[src/rtl/edge_detector_bank.sv]
// Multi-channel glitch-filtered edge detector with mode-gated events, sticky flags and irq.
// Optional input synchroniser compiled in with `define EDGE_BANK_SYNC_EN.
module edge_detector_bank #(
    parameter int unsigned CHANNELS    = 8,
    parameter int unsigned SYNC_STAGES = 2,
    parameter int unsigned FILTER_W    = 4
) (
    input  logic                    clk,
    input  logic                    rst_n,
    input  logic [CHANNELS-1:0]     signal_in,
    input  logic [2*CHANNELS-1:0]   mode,
    input  logic [FILTER_W-1:0]     filter_len,
    input  logic [CHANNELS-1:0]     clear,
    output logic [CHANNELS-1:0]     level_out,
    output logic [CHANNELS-1:0]     rising_edge,
    output logic [CHANNELS-1:0]     falling_edge,
    output logic [CHANNELS-1:0]     event_pulse,
    output logic [CHANNELS-1:0]     event_sticky,
    output logic                    irq
);

    logic [CHANNELS-1:0] s;

`ifdef EDGE_BANK_SYNC_EN
    logic [CHANNELS-1:0] sync_q [SYNC_STAGES];

    always_ff @(posedge clk or negedge rst_n) begin
        if (!rst_n) begin
            for (int k = 0; k < int'(SYNC_STAGES); k++) begin
                sync_q[k] <= '0;
            end
        end else begin
            sync_q[0] <= signal_in;
            for (int k = 1; k < int'(SYNC_STAGES); k++) begin
                sync_q[k] <= sync_q[k-1];
            end
        end
    end

    assign s = sync_q[SYNC_STAGES-1];
`else
    assign s = signal_in;
`endif

    logic [FILTER_W-1:0] cnt_q [CHANNELS];
    logic [FILTER_W-1:0] cnt_d [CHANNELS];
    logic [CHANNELS-1:0] lvl_q, lvl_d;
    logic [CHANNELS-1:0] rise_q, rise_d;
    logic [CHANNELS-1:0] fall_q, fall_d;
    logic [CHANNELS-1:0] sticky_q, sticky_d;

    always_comb begin
        lvl_d  = lvl_q;
        rise_d = '0;
        fall_d = '0;
        for (int i = 0; i < int'(CHANNELS); i++) begin
            cnt_d[i] = cnt_q[i];
            if (s[i] == lvl_q[i]) begin
                cnt_d[i] = '0;
            end else if (cnt_q[i] >= filter_len) begin
                // >= so a lowered filter_len commits immediately instead of wrapping
                lvl_d[i]  = s[i];
                cnt_d[i]  = '0;
                rise_d[i] = s[i];
                fall_d[i] = ~s[i];
            end else begin
                cnt_d[i] = cnt_q[i] + FILTER_W'(1);
            end
        end
    end

    always_comb begin
        event_pulse = '0;
        for (int i = 0; i < int'(CHANNELS); i++) begin
            event_pulse[i] = (rise_q[i] & mode[2*i]) | (fall_q[i] & mode[2*i+1]);
        end
        // Set wins over a simultaneous clear
        sticky_d = (sticky_q & ~clear) | event_pulse;
    end

    always_ff @(posedge clk or negedge rst_n) begin
        if (!rst_n) begin
            for (int i = 0; i < int'(CHANNELS); i++) begin
                cnt_q[i] <= '0;
            end
            lvl_q    <= '0;
            rise_q   <= '0;
            fall_q   <= '0;
            sticky_q <= '0;
        end else begin
            for (int i = 0; i < int'(CHANNELS); i++) begin
                cnt_q[i] <= cnt_d[i];
            end
            lvl_q    <= lvl_d;
            rise_q   <= rise_d;
            fall_q   <= fall_d;
            sticky_q <= sticky_d;
        end
    end

    assign level_out    = lvl_q;
    assign rising_edge  = rise_q;
    assign falling_edge = fall_q;
    assign event_sticky = sticky_q;
    assign irq          = |sticky_q;

endmodule

[config.mk]
export PLATFORM = ihp-sg13g2
export DESIGN_NAME = edge_detector_bank
export DESIGN_NICKNAME = d
export VERILOG_FILES = /design/src/rtl/edge_detector_bank.sv
export SDC_FILE = /design/constraint.sdc
export NUM_CORES = 1
export LEC_CHECK = 0
export BUFFER_PORTS_ARGS = -buffer_cell sg13g2_buf_2
export CELL_PAD_IN_SITES_DETAIL_PLACEMENT = 2
export CELL_PAD_IN_SITES_GLOBAL_PLACEMENT = 2
export CORE_MARGIN = 35
export CORE_UTILIZATION = 40
export CTS_BUF_LIST = sg13g2_buf_4 sg13g2_buf_8
export CTS_CLUSTER_SIZE = 8
export DETAILED_ROUTE_END_ITERATION = 16
export GPL_TIMING_DRIVEN = 0
export PLACE_DENSITY = 0.95
export SYNTH_ARGS = -nofsm -noshare
export SYNTH_HDL_FRONTEND = slang
export SYNTH_SLANG_ARGS = --single-unit
[constraint.sdc]
create_clock -name clk -period 3 [get_ports clk]
set_clock_uncertainty 0.15 [all_clocks]
set_input_delay 0.6 -clock clk [delete_from_list [all_inputs] [get_ports clk]]
set_output_delay 0.6 -clock clk [all_outputs]
set_load 0.1 [all_outputs]
Word level (Yosys, flattened, before mapping)
Cells that the tools add are included.
{"block": "op_classes", "n_eq_ne": 8, "order_cmp": 8, "mux": 48, "bitwise": 43, "n_reduce_logical": 9, "n_addsub": 8}
{"cell": "$mux 4", "count": 16}
{"cell": "$add 4x1->4 const B", "count": 8}
{"cell": "$ge 4x4->1", "count": 8}
{"cell": "$mux 1", "count": 32}
{"cell": "$and 1x1->1", "count": 16}
{"cell": "$not 1->1", "count": 16}
{"cell": "$reduce_and 2->1", "count": 8}
{"cell": "$and 8x8->8", "count": 1}
{"cell": "$eq 1x1->1", "count": 8}
{"cell": "$not 8->8", "count": 1}
{"cell": "$or 1x1->1", "count": 8}
{"cell": "$or 8x8->8", "count": 1}
{"cell": "$reduce_or 8->1", "count": 1}
{"block": "totals", "inputBits": 38, "register_bits": 64, "out_inout_bits": 41, "elab_cells": 143}

Depth between registers and ports, before layout
Gate-level depths: netlist of run 1.
{"block": "logic_depth", "word_depth": 3, "ltp_mapped": 6, "depth_no_buf": 4}

Worst setup path after synthesis of run 1
OpenSTA, ideal clock, no wires.
{"block": "synth_path", "path_type": "reg-to-output", "from": "register sticky_q[2], in the netlist event_sticky[2]", "to": "output irq", "path_stages_with_launch": 3, "path_slack_ns": 1.153, "arrival_ns": 1.097, "cell_sequence": "dfrbpq_1 nor4_1 nand2_1"}
{"block": "synth_via", "elab_chain_cells": 1}
{"element": "from (decl)", "line": "50", "text": "logic [CHANNELS-1:0] sticky_q, sticky_d;"}
{"element": "from (signal assigned)", "line": "97", "text": "sticky_q <= sticky_d;"}
{"element": "$reduce_or 8->1", "line": "105", "text": "assign irq = |sticky_q;"}
{"element": "to (decl)", "line": "19", "text": "output logic irq"}
Every way passes these cells.

Final worst setup path of run 1
{"block": "layout_path", "from": "input mode[12]", "to": "output event_pulse[6]"}
{"block": "layout_via", "elab_chain_cells": 2}
{"element": "from (decl)", "line": "11", "text": "input logic [2*CHANNELS-1:0] mode,"}
{"element": "$and 1x1->1", "line": "75", "text": "event_pulse[i] = (rise_q[i] & mode[2*i]) | (fall_q[i] & mode[2*i+1]);"}
{"element": "$or 1x1->1", "line": "75"}
{"element": "to (decl)", "line": "17", "text": "output logic [CHANNELS-1:0] event_pulse,"}
Every way passes these cells.

==> reports/metrics.yaml, run 1 <==
status:
  outcome: "finished with violations"
  violations: "fanout limit"
die:
  ios: 79
  taps: 0
  die_x_um: 191
  num_rows: 31
  die-area_mm2: 0.0364
  die_h_um: 191
  core_mm2: 0.0141
  start_util_pct: 41.3
routing:
  routedWlPerCell_um: 34.2
  drc: 0
  postRouteAntennaNets: 0
  drt-pass1-iter-count: 4
  viasPerCell: 5.99
  postRouteWirelength_um: 14800
  vias: 2601
  drtIter0Drc: 109
final_layout:
  layout.cells.most_common: "buf_2"
  drive_above_1_share_pct: 22.6
  num-nets-final: 474
  fillers: 889
  regArea_mm2: 0.00314
  design_area_mm2: 0.00701
  post-route-util_pct: 49.7
  final_cells: 434
  multi_input_area_mm2: 0.00235
  layout_common_cells: "buf_2, dfrbpq_1, inv_1"
  area_growth_pct: 20.3
  antennaDiodeCount: 0
grt:
  grt-ovfl-total: 0
  grt_pass1_vias: 2865
  grt_max_degree: 17
  grt_pass1_wl_um: 21900
  antenna_found_initial: 0
  grt_usage_pct: 5.45
yosys:
  yosysWarnings: 1
  ys_ff_latch: 64
  avgSynthCellArea_um2: 17.8
  synth_area_leader_cell: "dfrbpq_1"
  syn-instance-count: 327
  yosysTopAreaCellShare_pct: 53.8
  synthSimpleGateAreaFrac_pct: 19.2
  synth_nets: 365
  synth_area_leaders: "dfrbpq_1, xnor2_1, inv_1, and2_1, nand2b_1"
  synth.distinct_cells: 20
  synth-xor-area-share_pct: 9.96
  synth_comb_area_leader: "simple AND/OR/NAND/NOR gates"
  synth-compound-area-share_pct: 8.71
  ys_seq_area_share_pct: 53.8
  syn_area_mm2: 0.00583
  muxShareOfSynthArea_pct: 2.49
pwr:
  p_seq_share_pct: 50.5
  clock_power_share_pct: 20.7
  power_frac_comb_pct: 28.8
  p_sw_share_pct: 32.1
  switching_power_mw: 0.999
  p_leak_nw: 478
  p_int_mw: 2.11
  finalPower_mw: 3.11
  peakVddDrop_mv: 5.61
  power.density_mw_per_mm2: 443
clocking:
  clock-sinks: 64
  clockBufferDepth: 2
  clkTransAtPathRegs_ps: 30
  tritoncts: "done"
  cts_buffers: 17
  cts_root_buf: "buf_4"
  cts.hold.buffers_added: 0
  insertion_delay_ps: 340
  post-cts-setup-buffers: 0
  cts_resized: 0
  h-tree-depth: 4
worst_setup_path:
  path_cells: "buf_2 > a22oi_1 > inv_1 > buf_2"
  worstPathRequired_ps: 2250
  slowest_stage: "buf_2"
  cp.arrival_ps: 1080
  cp-start-kind: "input port"
  end_kind: "primary output"
  path_class: "in2out"
  worstPathMaxFanout: 2
  crit_top_cell: "buf_2"
  max_stage_delay_ps: 210
worst_hold_path:
  hold_path.class: "reg2reg"
placement:
  portBuffers: 77
  dp_cells: 417
  gp_congestion: 0.533
  hpwl_um: 11400
  placed_area_mm2: 0.00662
  preCtsSetupSlack_ps: 1000
sta:
  setup-tns-final_ps: 0
  finalHoldViolCount: 0
  period_share_pct: 61.0
  rsz0062_at_grt: "false"
  min_period_ps: 1830
  drv_fanout: 1
  relSlewSlack_pct: 86.8
  setup_viol: 0
  drv_slew: 0
  fin_hold_ws_ps: 155
  worst_slew_pin_slew_ps: 330
  fmax_mhz: 546
  layout_setup_ws_ps: 1170
job:
  cap_violations: 0
worst max-delay path, delay by kind of cell:
kind / cells / cell delay [ps]
compound gates: 1 / 140
buf+inv: 3 / 340
path summary, 6_finish.rpt:
check,cells after the start,from,slack (ps),endpoint
max,4,mode[12],1170,event_pulse[6]
min,1,cnt_q[20],150,cnt_q[20]
max reg2reg,4,cnt_q[30],1750,cnt_q[28]
min reg2reg,1,cnt_q[20],150,cnt_q[20]
max in group asynchronous,4,rst_n,1600,falling_edge[0]
min in group asynchronous,2,rst_n,500,falling_edge[3]
synth_stat cells, drive strengths merged:
library cell and n:
nand2 17, o21ai 16, and3 8, mux2 8, a221oi 8, a22oi 16, xor2 8, inv 40
nand3 8, nor2b 24, nand2b 24, nor3 16, dfrbpq 64, nor4 2, xnor2 32, a21oi 8
buf 4, and2 24
routing by layer:
metal / routed length [um] / track usage, % / vias to the layer above
Metal5: 0 / 0 / -
Metal4: 97 / 0 / 0
Metal2: 8830 / 14.8 / 1221
Metal3: 5890 / 7.78 / 29
Metal1: - / - / 1351
layout make-up:
type                       instances  area share [%]
timing repair buffer              90            11.3
multi-input combinational        219            33.5
buffer                             4            1.76
sequential                        64            44.7
clock buffer                      17            5.59
inverter                          40            3.10
cells by family after synthesis:
kind of cell              after synthesis
and+or+nand+nor                       123
buffers and inverters                  44
AOI/OAI and AO/OA                      48
xor gates and xnor gates               40
DFF                                    64
muxes                                   8
flip-flops by register name (all words and copies together) (netlist names):
name / count
rising_edge: 8
level_out: 8
cnt_q: 32
event_sticky: 8
falling_edge: 8
power groups by stage:
stage	logic (mW)	clock network (mW)	registers [mW]
floorplan	0.391	0	1.83
global placement	0.855	0	1.56
detailed placement	0.892	0	1.58
CTS	0.910	0.650	1.57
global route	0.958	0.683	1.59
finish	0.895	0.643	1.57
Note: power is estimated with default switching activity, not from simulation.
==> run 2: changes to the inputs <==
- CORE_UTILIZATION: 40 -> 33
- PLACE_DENSITY: 0.95 -> 0.84
- clock period: 3 -> 1.5 ns (I/O delays scaled with it)
==> run 2 against run 1 <==
The run still ends with fanout limit unresolved. First-iteration DRC count unchanged. Largest power group unchanged. Final cell count increased by 3.9%. Utilization decreased by 6.7 points.
==> reports/metrics.yaml, run 2 (same netlist as run 1, synthesis figures left out) <==
sta:
  fmax_mhz: 713
  relSlewSlack_pct: 88.4  # +1.5 points
  rsz0062_at_grt: "false"
  finalHoldViolCount: 0  # unchanged
  period_share_pct: 93.5
  min_period_ps: 1400
  setup_viol: 0  # unchanged
  layout_setup_ws_ps: 97.8  # -1070 ps
  drv_fanout: 1  # unchanged
  drv_slew: 0  # unchanged
  worst_slew_pin_slew_ps: 291  # -38.8 ps
grt:
  antenna_found_initial: 0  # unchanged
  grt_usage_pct: 4.83  # -0.63 points
  grt_pass1_vias: 2931  # +2.3%
  grt-ovfl-total: 0  # unchanged
  grt_pass1_wl_um: 22200  # +1.4%
  grt_max_degree: 17  # unchanged
worst_setup_path:
  path_class: "reg2out"
  critPathTopFamily: "simple AND/OR/NAND/NOR gates"
  reg2reg_from: "cnt_q[6]"
  slowest_stage: "dfrbpq_1"
  path_cells: "nor4_2 > nand2_2 > buf_8"
  cp.depth: 3  # -1
  startpoint: "event_sticky[7]"
  cp.arrival_ps: 950  # -130 ps
  max_stage_delay_ps: 200  # about the same
  worst-r2r-cell-count: 4  # unchanged
  end_kind: "primary output"
  worstPathRequired_ps: 1050  # -1200 ps
  crit_buf_inv: 1  # -2
  cp-start-kind: "flop"
  worstPathMaxFanout: 3  # +1
placement:
  preCtsSetupSlack_ps: -213  # -1210 ps
  dp_cells: 418  # +0.24%
  gp_congestion: 0.527  # -1.2%
  placed_area_mm2: 0.00663  # +0.16%
  portBuffers: 77  # unchanged
  hpwl_um: 11500  # +1.0%
worst_hold_path:
  hold_start: "mode[11]"
  hold_path.class: "in2reg"
  hold-path-cell-count: 3  # +2
clocking:
  h-tree-depth: 4  # unchanged
  clockBufferDepth: 2  # unchanged
  tritoncts: "done"
  cts_root_buf: "buf_4"
  clkTransAtPathRegs_ps: 30  # about the same
  insertion_delay_ps: 330  # about the same
  post-cts-setup-buffers: 0  # unchanged
  cts_buffers: 17  # unchanged
  clock-sinks: 64  # unchanged
routing:
  drc: 0  # unchanged
  route.metal4.wl_um: 113  # +16%
  drt-pass1-iter-count: 4  # unchanged
  postRouteAntennaNets: 0  # unchanged
  route.metal3.wl_um: 5370  # -8.9%
  postRouteWirelength_um: 14700  # -0.96%
  metal2_length_um: 9200  # +4.1%
  viasPerCell: 5.79  # -3.4%
  routedWlPerCell_um: 32.5  # -4.7%
  drtIter0Drc: 109  # unchanged
  vias: 2611  # +0.38%
die:
  die_h_um: 203  # +6.4%
  num_rows: 34  # +9.7%
  taps: 0  # unchanged
  die_x_um: 203  # +6.4%
  core_mm2: 0.0170  # +21%
  die-area_mm2: 0.0412  # +13%
  ios: 79  # unchanged
  start_util_pct: 34.2  # -7.1 points
job:
  cap_violations: 0  # unchanged
final_layout:
  layout_common_cells: "buf_2, dfrbpq_1, inv_1"
  design_area_mm2: 0.00732  # +4.4%
  regMostFlops: "cnt_q"
  num-nets-final: 491  # +3.6%
  layout.cells.most_common: "buf_2"
  multi_input_area_mm2: 0.00238  # +1.1%
  fillers: 1105  # +24%
  final_cells: 451  # +3.9%
  regArea_mm2: 0.00314  # unchanged
  drive_above_1_share_pct: 22.4  # -0.19 points
  largest_reg_flops: 32  # unchanged
  antennaDiodeCount: 0  # unchanged
  area_growth_pct: 25.6
pwr:
  peakVddDrop_mv: 6.51  # +16%
  finalPower_mw: 6.25  # +100%
  p_leak_nw: 646  # +35%
  power.density_mw_per_mm2: 854  # +93%
status:
  violations: "fanout limit"
  outcome: "finished with violations"
-- run 2: cell types whose count changed in the layout (fill, tap and decap cells not counted), sizes merged --
| cell | change |
|---|---|
| dlygate4sd3 | +16 |
| buf | +1 |
-- run 2: what timing repair did --
action / CTS / global route
gates resized for setup: 2 / 2
pin swaps: 0 / 1
endpoints found under the setup margin: 1 / 1
endpoints found under the hold margin: 22 / 0
hold buffers: 16 / 0
-- run 2: metal layers --
metal   part of all wire, %  track usage [%]
Metal2                   63             13.4
Metal3                   37             6.62
Metal4                 0.77                0
Metal5                    0                0
-- run 2: power breakdown --
part / switching [mW] / total [mW] / internal [mW]
Clock: 0.480 / 1.28 / 0.802
Combinational: 1.20 / 1.83 / 0.627
Sequential: 0.290 / 3.14 / 2.85
Total: 1.97 / 6.25 / 4.28
-- run 2: path summary, 6_finish.rpt --
path,end,slack (ps)
worst min-delay path,event_sticky[5],50
worst max-delay path,irq,100
worst max register to register,cnt_q[4],300
min in group asynchronous,rising_edge[3],130
worst min register to register,cnt_q[20],160
max in group asynchronous,rising_edge[2],330
-- run 2: through the flow --
stage	hold WS, ps	setup TNS [ps]	utilization, %
floorplan	124	0	-
global placement	141	-325	38.4
detailed placement	148	-5460	38.9
CTS	35.2	0	42.9
global route	39.4	0	43.0
finish	52.5	0	43.0
-- run 2: worst min-delay path, delay by kind of cell --
kind	cells	cell delay, ps
AOI/OAI and AO/OA	2	110
buffers and inverters	1	50
-- run 2: final cells by class --
| type | instances | area share (%) |
|---|---|---|
| Sequential cell | 64 | 42.8 |
| Multi-Input combinational cell | 219 | 32.5 |
| Timing Repair Buffer | 107 | 14.7 |
| Clock buffer | 17 | 5.35 |
| Inverter | 40 | 2.97 |
| Buffer | 4 | 1.69 |
==> run 3: changes to the inputs <==
- CTS_BUF_LIST: sg13g2_buf_4 sg13g2_buf_8 -> sg13g2_buf_8
==> run 3 against run 2 <==
The flow still finishes with violations (fanout limit). Design area shrank 3.3%. Count of clock-buffer cells in the layout is the same. Register-to-register slack is essentially flat. Sequential cell count is the same. Critical path depth is the same. Hold slack gained 9.2 ps. First-iteration DRC count is the same. Global-route usage shrank 0.10 points. Highest routed layer unchanged.
==> reports/metrics.yaml, run 3 (same netlist as run 1, synthesis figures left out) <==
worst_setup_path:
  worstPathRequired_ps: 1050  # about the same
  end_kind: "primary output"
  path_class: "reg2out"
  max_stage_delay_ps: 240  # +40 ps
  cp-start-kind: "flop"
  slowest_stage: "nor4_1"
  startpoint: "event_sticky[5]"
  worstPathMaxFanout: 3  # unchanged
  path_cells: "nor4_1 > nand2_2 > buf_2"
  reg2reg_from: "cnt_q[6]"
  cp.arrival_ps: 960  # about the same
clocking:
  h-tree-depth: 4  # unchanged
  insertion_delay_ps: 220  # -110 ps
  cts_root_buf: "buf_8"
  clkTransAtPathRegs_ps: 30  # about the same
  clockBufferDepth: 2  # unchanged
  cts.hold.buffers_added: 0  # -16
  cts_buffers: 17  # unchanged
  tritoncts: "done"
  clock-sinks: 64  # unchanged
grt:
  grt_pass1_vias: 2836  # -3.2%
  antenna_found_initial: 0  # unchanged
  grt-ovfl-total: 0  # unchanged
  grt_pass1_wl_um: 21700  # -2.5%
  grt_usage_pct: 4.72  # -0.10 points
  grt_max_degree: 17  # unchanged
routing:
  drt-pass1-iter-count: 4  # unchanged
  drtIter0Drc: 109  # unchanged
  postRouteWirelength_um: 14400  # -1.7%
  routedWlPerCell_um: 32.9  # +1.0%
  viasPerCell: 5.85  # +1.0%
  drc: 0  # unchanged
  postRouteAntennaNets: 0  # unchanged
  vias: 2568  # -1.6%
die:
  taps: 0  # unchanged
  die_h_um: 203  # unchanged
  die-area_mm2: 0.0412  # unchanged
  num_rows: 34  # unchanged
  ios: 79  # unchanged
  start_util_pct: 34.2  # unchanged
  die_x_um: 203  # unchanged
  core_mm2: 0.0170  # unchanged
sta:
  period_share_pct: 94.0  # +0.47 points
  fmax_mhz: 710  # -0.50%
  finalHoldViolCount: 0  # unchanged
  setup-tns-final_ps: 0  # unchanged
  drv_fanout: 1  # unchanged
  drv_slew: 0  # unchanged
  worst_slew_pin_slew_ps: 296  # +4.60 ps
  relSlewSlack_pct: 88.2  # -0.18 points
  rsz0062_at_grt: "false"
  setup_viol: 0  # unchanged
  min_period_ps: 1410  # +7.07 ps
  fin_hold_ws_ps: 61.7  # +9.21 ps
final_layout:
  drive_above_1_share_pct: 23.9  # +1.5 points
  regArea_mm2: 0.00314  # unchanged
  antennaDiodeCount: 0  # unchanged
  area_growth_pct: 21.5
  regMostFlops: "cnt_q"
  layout.cells.most_common: "buf_2"
  largest_reg_flops: 32  # unchanged
  fillers: 1122  # +1.5%
  num-nets-final: 479  # -2.4%
  multi_input_area_mm2: 0.00237  # -0.46%
  layout_common_cells: "buf_2, dfrbpq_1, inv_1"
placement:
  portBuffers: 77  # unchanged
  gp_congestion: 0.527  # unchanged
  hpwl_um: 11500  # unchanged
pwr:
  p_leak_nw: 654  # +1.2%
  power.density_mw_per_mm2: 882  # +3.4%
  finalPower_mw: 6.25  # about the same
  peakVddDrop_mv: 13.6  # +110%
worst_hold_path:
  hold_start: "clear[4]"
  hold_path.class: "in2reg"
job:
  cap_violations: 0  # unchanged
status:
  outcome: "finished with violations"
  violations: "fanout limit"
-- run 3: cell count changes in the layout (fill, tap and decap cells not counted) --
| cell | change |
|---|---|
| nor4_2 | -1 |
| buf_4 | -1 |
| dlygate4sd3_1 | -16 |
| buf_2 | +6 |
| buf_1 | -1 |
| nor4_1 | +1 |
-- run 3: report_power, final --
group	internal (mW)	switching [mW]
Sequential	2.85	0.288
Clock	0.822	0.479
Combinational	0.602	1.21
Total	4.27	1.97
-- run 3: through the flow --
stage	std cells	instance area, um2	setup slack, ps	util, %
after global placement	404	6530	-15.2	38.4
after global routing	439	7080	17.9	41.6
after detailed placement	418	6630	-213	38.9
final	439	7080	90.7	41.6
after CTS	435	7040	12.5	41.4
after floorplan	327	5830	84.6	-
-- run 3: worst max-delay path: cells and delay by family, from the launching register on --
kind | cells | cell delay [ps]
buf+inv | 1 | 210
simple gates | 2 | 340
flops | 1 | 190
-- run 3: final timing paths --
kind | slack (ps) | endpoint | depth (start not counted)
setup / recovery | 90 | irq | 3
hold / removal | 60 | event_sticky[4] | 2
setup reg to reg | 300 | cnt_q[4] | 4
hold reg to reg | 160 | cnt_q[20] | 1
max in group asynchronous | 230 | rising_edge[2] | 5
min in group asynchronous | 230 | rising_edge[3] | 2
-- run 3: final cells by class --
| class | count | area share (%) |
|---|---|---|
| flip-flops and latches | 64 | 44.3 |
| multi-input cells | 219 | 33.4 |
| repair buffers | 95 | 11.8 |
| clock buffers | 17 | 5.66 |
| inverters | 40 | 3.07 |
| plain buffers | 4 | 1.74 |
-- run 3: repair_timing --
item | CTS | global route
pin swaps | 0 | 4
setup buffers | 0 | 4
gates resized for setup | 1 | 1
endpoints found under the setup margin | 1 | 13
-- run 3: layer usage --
metal   vias to the layer above  track usage (%)  wire length, um
Metal1                     1362                -                -
Metal2                     1176             13.1             8870
Metal3                       30             6.42             5340
Metal5                        -                0                0
Metal4                        0           0.0521              221
